`config.mk`:
```
export PLATFORM = ihp-sg13g2
export DESIGN_NAME = ahb_to_psxddr_flat
export DESIGN_NICKNAME = d
export VERILOG_FILES = /design/src/rtl/ahb_to_psxddr_if.sv /design/src/rtl/ahb_to_psxddr.sv /design/src/flat_wrapper.sv
export SDC_FILE = /design/constraint.sdc
export NUM_CORES = 1
export LEC_CHECK = 0
export ABC_AREA = 1
export CAP_MARGIN = 20
export CORE_MARGIN = 17
export CORE_UTILIZATION = 60
export DETAILED_ROUTE_END_ITERATION = 6
export DONT_BUFFER_PORTS = 1
export PLACE_DENSITY = 0.86
export SLEW_MARGIN = 40
export SYNTH_ARGS = -nofsm -noshare
export SYNTH_HDL_FRONTEND = slang
export SYNTH_SLANG_ARGS = --single-unit
export TNS_END_PERCENT = 10
```
`constraint.sdc`:
```
create_clock -name HCLK -period 1.2 [get_ports HCLK]
set_input_delay 0.3 -clock HCLK [delete_from_list [all_inputs] [get_ports HCLK]]
set_output_delay 0.3 -clock HCLK [all_outputs]
set_load 0.01 [all_outputs]
```
`src/rtl/ahb_to_psxddr_if.sv`:
```
// AHB-Lite subordinate bus bundle for the PSX DDR bridge.
// HREADY is the bus-level ready fed back from the interconnect.
interface ahb_to_psxddr_if;
    logic        HSEL;
    logic [31:0] HADDR;
    logic [1:0]  HTRANS;
    logic        HWRITE;
    logic [2:0]  HSIZE;
    logic [2:0]  HBURST;
    logic [7:0]  HWSTRB;
    logic [63:0] HWDATA;
    logic        HREADY;
    logic [63:0] HRDATA;
    logic        HREADYOUT;
    logic [1:0]  HRESP;

    modport master (
        output HSEL, HADDR, HTRANS, HWRITE, HSIZE, HBURST,
        output HWSTRB, HWDATA, HREADY,
        input  HRDATA, HREADYOUT, HRESP
    );

    modport slave (
        input  HSEL, HADDR, HTRANS, HWRITE, HSIZE, HBURST,
        input  HWSTRB, HWDATA, HREADY,
        output HRDATA, HREADYOUT, HRESP
    );
endinterface

```
`src/rtl/ahb_to_psxddr.sv`:
```
// AHB-Lite 64-bit subordinate to PSX DDRAM single-beat request bridge.
// One outstanding DDRAM request at a time; bursts are split into singles.
module ahb_to_psxddr (
    input  logic                 HCLK,
    input  logic                 RESETN,
    ahb_to_psxddr_if.slave       ahb,
    input  logic                 DDRAM_BUSY,
    output logic [7:0]           DDRAM_BURSTCNT,
    output logic [28:0]          DDRAM_ADDR,
    output logic                 DDRAM_RD,
    output logic                 DDRAM_WE,
    output logic [63:0]          DDRAM_DIN,
    output logic [7:0]           DDRAM_BE,
    input  logic [63:0]          DDRAM_DOUT,
    input  logic                 DDRAM_DOUT_READY
);

    typedef enum logic [2:0] {
        IDLE,
        WCAP,
        WREQ,
        RREQ,
        RWAIT,
        ERR1,
        ERR2
    } state_t;

    state_t      state;
    state_t      state_n;
    logic        acc;
    logic        legal;
    logic        hreadyout;
    logic [1:0]  hresp;
    logic [63:0] hrdata_q;
    logic        unused_ok;

    assign unused_ok = ^{ahb.HADDR[31:29], ahb.HADDR[2:0],
                         ahb.HTRANS[0], ahb.HBURST};

    // Address phases are only sampled while our data phase is ready.
    assign acc = ((state == IDLE) || (state == ERR2)) &&
                 ahb.HSEL && ahb.HTRANS[1] && ahb.HREADY;
    assign legal = (ahb.HSIZE == 3'b011);

    assign DDRAM_BURSTCNT = 8'd1;
    assign ahb.HREADYOUT  = hreadyout;
    assign ahb.HRESP      = hresp;
    assign ahb.HRDATA     = hrdata_q;

    always_ff @(posedge HCLK or negedge RESETN) begin
        if (!RESETN) begin
            state <= IDLE;
        end else begin
            state <= state_n;
        end
    end

    always_comb begin
        state_n   = state;
        hreadyout = 1'b1;
        hresp     = 2'b00;
        unique case (state)
            IDLE, ERR2: begin
                if (state == ERR2) begin
                    hresp = 2'b01;
                end
                if (acc) begin
                    if (!legal) begin
                        state_n = ERR1;
                    end else if (ahb.HWRITE) begin
                        state_n = WCAP;
                    end else begin
                        state_n = RREQ;
                    end
                end else begin
                    state_n = IDLE;
                end
            end
            WCAP: begin
                hreadyout = 1'b0;
                state_n   = WREQ;
            end
            WREQ: begin
                hreadyout = 1'b0;
                if (!DDRAM_BUSY) begin
                    state_n = IDLE;
                end
            end
            RREQ: begin
                hreadyout = 1'b0;
                if (!DDRAM_BUSY) begin
                    state_n = RWAIT;
                end
            end
            RWAIT: begin
                hreadyout = 1'b0;
                if (DDRAM_DOUT_READY) begin
                    state_n = IDLE;
                end
            end
            ERR1: begin
                hreadyout = 1'b0;
                hresp     = 2'b01;
                state_n   = ERR2;
            end
            default: begin
                state_n = IDLE;
            end
        endcase
    end

    always_ff @(posedge HCLK or negedge RESETN) begin
        if (!RESETN) begin
            DDRAM_ADDR <= '0;
            DDRAM_RD   <= 1'b0;
            DDRAM_WE   <= 1'b0;
            DDRAM_DIN  <= '0;
            DDRAM_BE   <= '0;
            hrdata_q   <= '0;
        end else begin
            if (acc && legal) begin
                DDRAM_ADDR <= {ahb.HADDR[28:3], 3'b000};
                if (!ahb.HWRITE) begin
                    DDRAM_RD <= 1'b1;
                end
            end
            if (state == WCAP) begin
                DDRAM_DIN <= ahb.HWDATA;
                DDRAM_BE  <= ahb.HWSTRB;
                DDRAM_WE  <= 1'b1;
            end
            if ((state == WREQ) && !DDRAM_BUSY) begin
                DDRAM_WE <= 1'b0;
            end
            if ((state == RREQ) && !DDRAM_BUSY) begin
                DDRAM_RD <= 1'b0;
            end
            if ((state == RWAIT) && DDRAM_DOUT_READY) begin
                hrdata_q <= DDRAM_DOUT;
            end
        end
    end

endmodule

```
`src/flat_wrapper.sv`:
```
// flat-port wrapper written by rule: the top's interface ports become plain ports
module ahb_to_psxddr_flat 
  (HCLK, RESETN, DDRAM_BUSY, DDRAM_BURSTCNT, DDRAM_ADDR, DDRAM_RD, DDRAM_WE, DDRAM_DIN, DDRAM_BE, DDRAM_DOUT, DDRAM_DOUT_READY, ahb_HSEL, ahb_HADDR, ahb_HTRANS, ahb_HWRITE, ahb_HSIZE, ahb_HBURST, ahb_HWSTRB, ahb_HWDATA, ahb_HREADY, ahb_HRDATA, ahb_HREADYOUT, ahb_HRESP);
  ahb_to_psxddr_if ahb_i ();
  input  logic HCLK;
  input  logic RESETN;
  input  logic DDRAM_BUSY;
  output logic [7:0] DDRAM_BURSTCNT;
  output logic [28:0] DDRAM_ADDR;
  output logic DDRAM_RD;
  output logic DDRAM_WE;
  output logic [63:0] DDRAM_DIN;
  output logic [7:0] DDRAM_BE;
  input  logic [63:0] DDRAM_DOUT;
  input  logic DDRAM_DOUT_READY;
  input wire logic [$bits(ahb_i.HSEL)-1:0] ahb_HSEL;
  input wire logic [$bits(ahb_i.HADDR)-1:0] ahb_HADDR;
  input wire logic [$bits(ahb_i.HTRANS)-1:0] ahb_HTRANS;
  input wire logic [$bits(ahb_i.HWRITE)-1:0] ahb_HWRITE;
  input wire logic [$bits(ahb_i.HSIZE)-1:0] ahb_HSIZE;
  input wire logic [$bits(ahb_i.HBURST)-1:0] ahb_HBURST;
  input wire logic [$bits(ahb_i.HWSTRB)-1:0] ahb_HWSTRB;
  input wire logic [$bits(ahb_i.HWDATA)-1:0] ahb_HWDATA;
  input wire logic [$bits(ahb_i.HREADY)-1:0] ahb_HREADY;
  output wire logic [$bits(ahb_i.HRDATA)-1:0] ahb_HRDATA;
  output wire logic [$bits(ahb_i.HREADYOUT)-1:0] ahb_HREADYOUT;
  output wire logic [$bits(ahb_i.HRESP)-1:0] ahb_HRESP;
  assign ahb_i.HSEL = ahb_HSEL;
  assign ahb_i.HADDR = ahb_HADDR;
  assign ahb_i.HTRANS = ahb_HTRANS;
  assign ahb_i.HWRITE = ahb_HWRITE;
  assign ahb_i.HSIZE = ahb_HSIZE;
  assign ahb_i.HBURST = ahb_HBURST;
  assign ahb_i.HWSTRB = ahb_HWSTRB;
  assign ahb_i.HWDATA = ahb_HWDATA;
  assign ahb_i.HREADY = ahb_HREADY;
  assign ahb_HRDATA = ahb_i.HRDATA;
  assign ahb_HREADYOUT = ahb_i.HREADYOUT;
  assign ahb_HRESP = ahb_i.HRESP;
  ahb_to_psxddr u_core (.HCLK(HCLK), .RESETN(RESETN), .ahb(ahb_i), .DDRAM_BUSY(DDRAM_BUSY), .DDRAM_BURSTCNT(DDRAM_BURSTCNT), .DDRAM_ADDR(DDRAM_ADDR), .DDRAM_RD(DDRAM_RD), .DDRAM_WE(DDRAM_WE), .DDRAM_DIN(DDRAM_DIN), .DDRAM_BE(DDRAM_BE), .DDRAM_DOUT(DDRAM_DOUT), .DDRAM_DOUT_READY(DDRAM_DOUT_READY));
endmodule
```
==> results of run 1 <==
## critical path: stages (launching register included)
cell,delay (ns)
dfrbpq_2,0.20
inv_2,0.05
nand3_1,0.16
nand2_2,0.10
## state kept, by name, indices dropped and copies added, names as in the netlist
signal,cells
u_core.DDRAM_DIN,64
u_core.ahb.HRDATA,64
u_core.DDRAM_ADDR,26
u_core.DDRAM_BE,8
u_core.state,3
u_core.DDRAM_RD,1
u_core.DDRAM_WE,1
## synth_stat cells
| master | n |
|---|---|
| a21oi_1 | 3 |
| buf_1 | 12 |
| buf_16 | 4 |
| buf_4 | 2 |
| buf_8 | 17 |
| dfrbpq_1 | 167 |
| inv_1 | 31 |
| inv_2 | 1 |
| mux2_1 | 136 |
| nand2_1 | 12 |
| nand2_2 | 27 |
| nand3_1 | 4 |
| nand3b_1 | 2 |
| nand4_1 | 1 |
| nor2_1 | 4 |
| nor2_2 | 1 |
| nor2b_1 | 2 |
| nor2b_2 | 1 |
| nor3_1 | 1 |
| o21ai_1 | 28 |
| tiehi | 1 |
| tielo | 1 |
## power groups by stage
| stage | logic (mW) | clock network [mW] | registers (mW) |
|---|---|---|---|
| after floorplan | 2.19 | 0 | 12.6 |
| after global placement | 2.24 | 0 | 13.4 |
| after detailed placement | 2.37 | 0 | 13.4 |
| after CTS | 2.42 | 5.79 | 13.4 |
| after global routing | 2.67 | 6.03 | 13.6 |
| final | 2.45 | 5.75 | 13.4 |
## area by class of cell
type	instances	area, µm²
clock buffer	49	1500
clock inverter	7	38.1
fill	767	6230
inverter	32	178
multi-input combinational	222	3300
sequential	167	8190
tie	12	87.1
timing repair buffer	45	484
## per-layer routing
layer | wire length (µm) | GRT usage [%] | up-vias
Metal3 | 10400 | 15.0 | 37
Metal1 | - | - | 1808
Metal2 | 14200 | 26.7 | 1862
Metal5 | 0 | 0 | -
Metal4 | 223 | 0 | 0
## worst paths after layout
kind / startpoint / end / slack (ns)
max: u_core.state[0] / ahb_HRESP[0] / 0.03
min: ahb_HADDR[19] / u_core.DDRAM_ADDR[19] / 0.03
max reg2reg: u_core.state[0] / u_core.DDRAM_ADDR[7] / 0.05
min reg2reg: u_core.DDRAM_ADDR[10] / u_core.DDRAM_ADDR[10] / 0.33
max in group asynchronous: RESETN / u_core.ahb.HRDATA[16] / 1.01
min in group asynchronous: RESETN / u_core.DDRAM_DIN[32] / 0.04
## repair_timing
| action | 4_1_cts | 5_1_grt |
|---|---|---|
| setup buffers | 0 | 6 |
| gates cloned | 0 | 0 |
| gates resized for setup | 5 | 4 |
| setup endpoints to repair | 2 | 38 |
| endpoints found under the hold margin | 0 | 0 |
| pin swaps | 0 | 5 |
## logic make-up after synthesis
family / after synthesis / share of synthesized area [%]
buffers and inverters: 67 / 7.08
multiplexers: 136 / 20.0
AO/OA/AOI/OAI: 31 / 2.28
flip-flops: 167 / 66.2
other: 2 / 0.118
AND/OR/NAND/NOR: 55 / 4.32
==> metrics.yaml, run 1 <==
synthesis:
  syn_avg_cell_area_um2: 27.0
  netlist_instances: 458
  ys_top_cells_by_area: "dfrbpq_1, mux2_1, buf_8"
  ys_seq_elements: 167
  yosysWarningCount: 1
  syn_area_um2: 12400
  ys_seq_area_share_pct: 66.2
  synth_top_area_cell: "dfrbpq_1"
  ys_types: 22
  yosysTopAreaCellShare_pct: 66.2
sta:
  rsz0062_at_grt: "true"
  fin_crit_sh_pct: 97.6
  fmax_mhz: 854
  setup_tns_ns: 0
  holdWs_ns: 0.0340
  setup_slack_ns: 0.0292
  drv_fanout: 1
  max_slew_margin_pct: 90.5
  slew_viol_final: 0
  setup_violations: 0
  finalCriticalPeriod_ns: 1.17
  final_hold_viol_count: 0
  clock_skew_ns: 0.00542
  worst_pin_slew_ns: 0.239
place:
  port_buffers: 0
  pre_cts_ws_ns: 0.0107
  dp.cells: 472
  globalplace.congestion: 0.617
  placed_area_um2: 12200
  dpl.hpwl_um: 19100
cells_and_area:
  final_common_cell: "dfrbpq_1"
  n_antenna_cell: 0
  fin_util_pct: 68.9
  instances_no_fill: 534
  final_nets: 712
  drive_gt1_share_pct: 20.2
  stdcell_area_um2: 13800
  area_delta_synth_final_pct: 11.5
  layout_common_cells: "dfrbpq_1, mux2_1, buf_8"
die:
  initial_core_util_pct: 61.7
  fp.coreArea_um2: 20000
  rows: 37
  taps: 0
  die_y_um: 177
  die_w_um: 177
  dieArea_um2: 31500
  pin_count: 361
clocking:
  cts_buffers: 49
  root_buffer: "buf_8"
  htreeDepth: 5
  clkSinkCount: 167
  tritoncts: "built"
  worstSkewPairLatency_ns: 0.36
  cts_buffer_depth: 3
  clk_pin_slew_ns: 0.03
  holdBufCountCts: 0
global_routing:
  grt_pass1_vias: 3915
  grt_overflow: 0
  antenna_found_initial: 0
  grt_pass1_wl_um: 34700
  grt_max_degree: 168
  grtUsageTotal_pct: 10.1
routing:
  drt-initial-drc-count: 236
  wl_per_cell_um: 46.6
  via_per_inst: 6.94
  drcViolationCount: 0
  vias: 3707
  first_pass_iters: 4
  ant_nets: 0
  wl_um: 24900
min_path:
  min_path_cells: 2
  hp-class: "input pin to flop"
power_and_ir_drop:
  power.density_nw_per_um2: 1560
  ir_worst_vdd_mv: 22.1
  switchingPower_mw: 4.65
  clkPwrFrac_pct: 26.7
  power_frac_comb_pct: 11.4
  p_seq_share_pct: 62.0
  p_int_mw: 16.9
  switching_share_pct: 21.6
  leakagePower_nw: 523
  power.total_mw: 21.6
critical_path:
  endpoint_kind: "output port"
  crit_fanout: 5
  r2r_cells: 9
  crit_required_ns: 0.90
  startpoint_type: "flop"
  path_class: "flop to output port"
  worst_ep_arrival_time_ns: 0.87
status:
  status: "finished, violations left"
  violations: "fanout limit"
flow_run:
  cap_violations: 0
Note: power is estimated with default switching activity, not from simulation.
==> inputs of run 2 (changes only) <==
- ABC_AREA: 1 -> 0
==> metrics.yaml, run 2 <==
sta:
  setup_slack_ns: 0.0151  # -0.0142 ns
  max_slew_margin_pct: 91.4  # +0.89 points
  final_hold_viol_count: 0  # unchanged
  rsz0062_at_grt: "true"
  fin_crit_sh_pct: 98.7  # +1.2 points
  setup_violations: 0  # unchanged
  fmax_mhz: 844  # -1.2%
  clock_skew_ns: 0.00460  # -0.000823 ns
  drv_fanout: 1  # unchanged
  slew_viol_final: 0  # unchanged
  setup_tns_ns: 0  # unchanged
  worst_pin_slew_ns: 0.217  # -0.0224 ns
  finalCriticalPeriod_ns: 1.18  # +0.0142 ns
die:
  die_y_um: 177  # -0.50%
  fp.coreArea_um2: 19900  # -0.67%
  dieArea_um2: 31200  # -0.99%
  initial_core_util_pct: 61.4  # -0.34 points
  pin_count: 361  # unchanged
  taps: 0  # unchanged
  rows: 37  # unchanged
  die_w_um: 177  # -0.50%
place:
  dpl.hpwl_um: 18900  # -1.0%
  dp.cells: 411  # -13%
  globalplace.congestion: 0.617  # about the same
  port_buffers: 0  # unchanged
  pre_cts_ws_ns: -0.0236  # -0.0343 ns
routing:
  wl_um: 24900  # about the same
  drt-metal2-wl_um: 13000  # -8.9%
  route.metal4.wl_um: 120  # -46%
  vias: 3470  # -6.4%
  first_pass_iters: 4  # unchanged
  via_per_inst: 7.34  # +5.7%
  wl_per_cell_um: 52.7  # +13%
  ant_nets: 0  # unchanged
  drt-initial-drc-count: 227  # -3.8%
  drcViolationCount: 0  # unchanged
  wl_metal3_um: 11800  # +13%
cells_and_area:
  area_delta_synth_final_pct: 12.2
  drive_gt1_share_pct: 18.4  # -1.8 points
  seq_area_um2: 8190  # unchanged
  final_common_cell: "dfrbpq_1"
  n_antenna_cell: 0  # unchanged
  final_nets: 651  # -8.6%
  multi_input_area_um2: 3330  # +1.0%
  instances_no_fill: 473  # -11%
  layout_common_cells: "dfrbpq_1, mux2_1, buf_8"
  fillerInstances: 760  # -0.91%
global_routing:
  grt_pass1_vias: 3825  # -2.3%
  grt_pass1_wl_um: 35200  # +1.3%
  grt_overflow: 0  # unchanged
  antenna_found_initial: 0  # unchanged
  grt_max_degree: 168  # unchanged
  grtUsageTotal_pct: 10.4  # +0.27 points
critical_path:
  crit_slowest_cell: "dfrbpq_2"
  path_cells: "buf_2, nand2b_1, a21oi_2"
  crit_fanout: 5  # unchanged
  slowest_delay_ns: 0.18  # -0.02 ns
  startpoint_type: "flop"
  crit_buf_inv: 1  # unchanged
  path_class: "flop to output port"
  worst_ep_arrival_time_ns: 0.88  # about the same
  crit_required_ns: 0.90  # about the same
  endpoint_kind: "output port"
  cp_top_family: "flip-flops"
clocking:
  root_buffer: "buf_8"
  tritoncts: "built"
  clkSinkCount: 167  # unchanged
  worstSkewPairLatency_ns: 0.36  # about the same
  clk_pin_slew_ns: 0.03  # about the same
  cts_buffer_depth: 3  # unchanged
  cts_buffers: 49  # unchanged
  htreeDepth: 5  # unchanged
synthesis:
  ys_seq_area_share_pct: 67.0  # +0.82 points
  syn_area_um2: 12200  # -1.2%
  netlist_instances: 405  # -12%
  yosysTopAreaCellShare_pct: 67.0  # +0.82 points
  synthTopCellsByCount: "dfrbpq_1, mux2_1, buf_8, buf_1"
  synth_flop_cell: "dfrbpq_1"
  synth_top_area_cell: "dfrbpq_1"
  synth_compound_area_share_pct: 0.877  # -1.4 points
  synth_xor_xnor_area_share_pct: 0.238  # +0.24 points
  synth_comb_area_leader: "multiplexers"
  muxShareOfSynthArea_pct: 24.1  # +4.1 points
  syn_avg_cell_area_um2: 30.1  # +12%
  yosysWarningCount: 1  # unchanged
  yosys.area_share.simple_pct: 2.08  # -2.2 points
  synth.most_common_cell: "dfrbpq_1"
  ys_top_cells_by_area: "dfrbpq_1, mux2_1, buf_8"
  ys_types: 29  # +32%
  ys_seq_elements: 167  # unchanged
min_path:
  hp-class: "input pin to async pin"
power_and_ir_drop:
  power.density_nw_per_um2: 1570  # about the same
  ir_worst_vdd_mv: 10.8  # -51%
  leakagePower_nw: 516  # -1.3%
status:
  violations: "fanout limit"
  status: "finished, violations left"
flow_run:
  cap_violations: 0  # unchanged
## run 2: cell types whose count changed after synthesis, sizes merged, moves of 2 or more
cell and delta:
mux2 +26, nor2 -3, buf -2, nand3 -3, o21ai -23, a22oi +2
nand2b +7, nand2 -36, inv -28, or2 +2
## run 2: power by group
group | total [mW] | switching, mW | internal (mW)
combinational | 2.61 | 0.805 | 1.80
sequential | 13.1 | 1.91 | 11.2
clock | 5.77 | 1.80 | 3.97
## run 2: kinds of logic after synthesis
| logic type | after synthesis |
|---|---|
| flip-flops | 167 |
| multiplexers | 162 |
| buffers and inverters | 37 |
| AND/OR/NAND/NOR | 24 |
| AO/OA/AOI/OAI | 11 |
| XOR/XNOR | 2 |
| other | 2 |
## run 2: routing by layer
| metal | global-route usage (%) | share of wire, % |
|---|---|---|
| Metal5 | 0 | 0 |
| Metal4 | 0 | 0.48 |
| Metal3 | 17.5 | 47 |
| Metal2 | 24.8 | 52 |
## run 2: layout make-up
class                           instances  area share (%)
Clock buffer                           49            11.0
Clock inverter                          7           0.278
Multi-Input combinational cell        199            24.4
Sequential cell                       167            59.8
Tie cell                               12           0.636
Inverter                                4           0.159
Timing Repair Buffer                   35            3.78
## run 2: final timing paths
kind | end | from | cells past startpoint | slack (ns)
max | ahb_HRESP[0] | u_core.state[1] | 3 | 0.02
min | u_core.DDRAM_ADDR[9] | RESETN | 0 | 0.05
max in group asynchronous | u_core.state[1] | RESETN | 0 | 0.97
min reg2reg | u_core.DDRAM_DIN[1] | u_core.DDRAM_DIN[1] | 1 | 0.35
min in group HCLK | u_core.ahb.HRDATA[12] | DDRAM_DOUT[12] | 1 | 0.07
max reg2reg | u_core.DDRAM_ADDR[16] | u_core.state[1] | 6 | 0.06
## run 2: per-stage QoR
stage	total power [mW]	hold WS, ns	instance area, µm²	util (%)
finish	21.4	0.0514	13700	68.9
global placement	15.4	0.344	12100	60.6
CTS	21.5	0.0345	13700	68.7
floorplan	14.7	0.297	12300	-
global route	22.1	0.0245	13700	68.9
detailed placement	15.6	0.346	12100	60.6
## run 2: timing repair
item / 4_1_cts / 5_1_grt
hold buffers: 0 / 0
cloned: 0 / 0
pin swaps: 2 / 2
setup endpoints to repair: 14 / 55
setup buffers: 6 / 0
gates resized for setup: 5 / 7
==> inputs of run 3 (changes only) <==
- MAX_ROUTING_LAYER: not set -> Metal4
==> metrics.yaml, run 3 (synthesized netlist as in run 2, its figures left out) <==
status:
  status: "finished, violations left"
  violations: "fanout limit"
cells_and_area:
  fillerInstances: 760  # unchanged
  final_common_cell: "dfrbpq_1"
  area_delta_synth_final_pct: 12.3  # about the same
  layout_common_cells: "dfrbpq_1, mux2_1, buf_8"
  instances_no_fill: 473  # unchanged
  n_antenna_cell: 0  # unchanged
  multi_input_area_um2: 3330  # unchanged
  seq_area_um2: 8190  # unchanged
  final_nets: 651  # unchanged
  drive_gt1_share_pct: 18.6  # +0.21 points
critical_path:
  path_class: "flop to output port"
  endpoint_kind: "output port"
  crit_required_ns: 0.90  # about the same
  r2r_cells: 6  # unchanged
  r2r-start: "u_core.state[1]"
  startpoint_type: "flop"
  crit_fanout: 4  # -1
  worst_ep_arrival_time_ns: 0.88  # about the same
  r2r_slack_ns: 0.06  # about the same
  rr_endpoint: "u_core.DDRAM_ADDR[16]"
die:
  dieArea_um2: 31200  # unchanged
  die_w_um: 177  # unchanged
  die_y_um: 177  # unchanged
  pin_count: 361  # unchanged
  rows: 37  # unchanged
  fp.coreArea_um2: 19900  # unchanged
  taps: 0  # unchanged
  initial_core_util_pct: 61.4  # unchanged
sta:
  finalCriticalPeriod_ns: 1.18  # -0.00341 ns
  clock_skew_ns: 0.00455  # -0.0000480 ns
  fin_crit_sh_pct: 98.5  # -0.28 points
  max_slew_margin_pct: 91.3  # about the same
  holdWs_ns: 0.0504  # -0.00105 ns
  rsz0062_at_grt: "true"
  drv_fanout: 1  # unchanged
  final_hold_viol_count: 0  # unchanged
  worst_pin_slew_ns: 0.219  # +0.00178 ns
  setup_tns_ns: 0  # unchanged
  slew_viol_final: 0  # unchanged
  fmax_mhz: 846  # +0.29%
  setup_violations: 0  # unchanged
power_and_ir_drop:
  power.total_mw: 21.4  # about the same
  ir_worst_vdd_mv: 10.8  # +0.11%
  power.density_nw_per_um2: 1570  # about the same
  leakagePower_nw: 516  # about the same
clocking:
  clkSinkCount: 167  # unchanged
  root_buffer: "buf_8"
  clk_pin_slew_ns: 0.03  # about the same
  htreeDepth: 5  # unchanged
  cts_buffers: 49  # unchanged
  holdBufCountCts: 0  # unchanged
  cts_buffer_depth: 3  # unchanged
  worstSkewPairLatency_ns: 0.36  # about the same
  tritoncts: "built"
place:
  dp.cells: 411  # unchanged
  globalplace.congestion: 0.778  # +26%
  port_buffers: 0  # unchanged
  dpl.hpwl_um: 18900  # unchanged
global_routing:
  grtUsageTotal_pct: 14.4  # +4.0 points
  grt_pass1_vias: 3837  # +0.31%
  antenna_found_initial: 0  # unchanged
  grt_pass1_wl_um: 35400  # +0.63%
  grt_overflow: 0  # unchanged
  grt_max_degree: 168  # unchanged
routing:
  wl_per_cell_um: 52.8  # +0.30%
  first_pass_iters: 4  # unchanged
  drcViolationCount: 0  # unchanged
  drt-initial-drc-count: 204  # -10%
  vias: 3473  # +0.086%
  ant_nets: 0  # unchanged
  wl_um: 25000  # +0.30%
  via_per_inst: 7.34  # about the same
min_path:
  hp-class: "input pin to async pin"
flow_run:
  cap_violations: 0  # unchanged
[run 3: changes by cell type in the layout (fill, tap and decap cells not counted)]
cell	change
buf_8	+1
buf_2	+1
buf_4	-1
buf_1	-1
[run 3: cell type report]
| class | instances | share of cell area, % |
|---|---|---|
| clock inverters | 7 | 0.278 |
| clock buffers | 49 | 11.0 |
| multi-input cells | 199 | 24.3 |
| inverters | 4 | 0.159 |
| flip-flops and latches | 167 | 59.8 |
| tie cells | 12 | 0.636 |
| repair buffers | 35 | 3.85 |
[run 3: through the flow]
stage | instance area [µm²] | setup slack, ns | util, %
after floorplan | 12300 | 0.151 | -
after global placement | 12100 | 0.0626 | 60.6
after detailed placement | 12100 | -0.0236 | 60.6
after CTS | 13700 | 0.0103 | 68.7
after global routing | 13700 | -0.0553 | 68.9
final | 13700 | 0.0185 | 68.9
[run 3: routing by layer]
layer | vias to the layer above | global-route usage (%) | wire length [µm]
Metal5 | - | - | 0
Metal4 | 0 | 0 | 75
Metal2 | 1786 | 25.0 | 13100
Metal3 | 17 | 17.4 | 11900
Metal1 | 1670 | - | -
[run 3: how the worst max path moves through the flow]
stage                               start                     to  depth (start not counted)
after global placement    u_core.state[0]   u_core.DDRAM_DIN[39]                          5
after floorplan              ahb_HSIZE[2]  u_core.DDRAM_ADDR[10]                          5
final                     u_core.state[0]           ahb_HRESP[0]                          3
after global routing      u_core.state[0]           ahb_HRESP[0]                          3
after detailed placement  u_core.state[2]   u_core.DDRAM_DIN[30]                          5
after CTS                 u_core.state[0]          ahb_HREADYOUT                          2
[run 3: critical path, cell delays in order, from the launching register on]
cell and delay, ns:
dfrbpq_2 0.20, buf_2 0.10, nand2b_1 0.10, a21oi_2 0.12
[run 3: where the power goes]
group | switching, mW | total, mW | internal (mW)
clock | 1.80 | 5.76 | 3.97
combinational | 0.809 | 2.62 | 1.81
sequential | 1.91 | 13.1 | 11.2
[run 3: repair_timing]
item / 4_1_cts / 5_1_grt
setup buffers: 6 / 0
pin swaps: 2 / 2
gates resized for setup: 5 / 9
endpoints found under the setup margin: 14 / 58
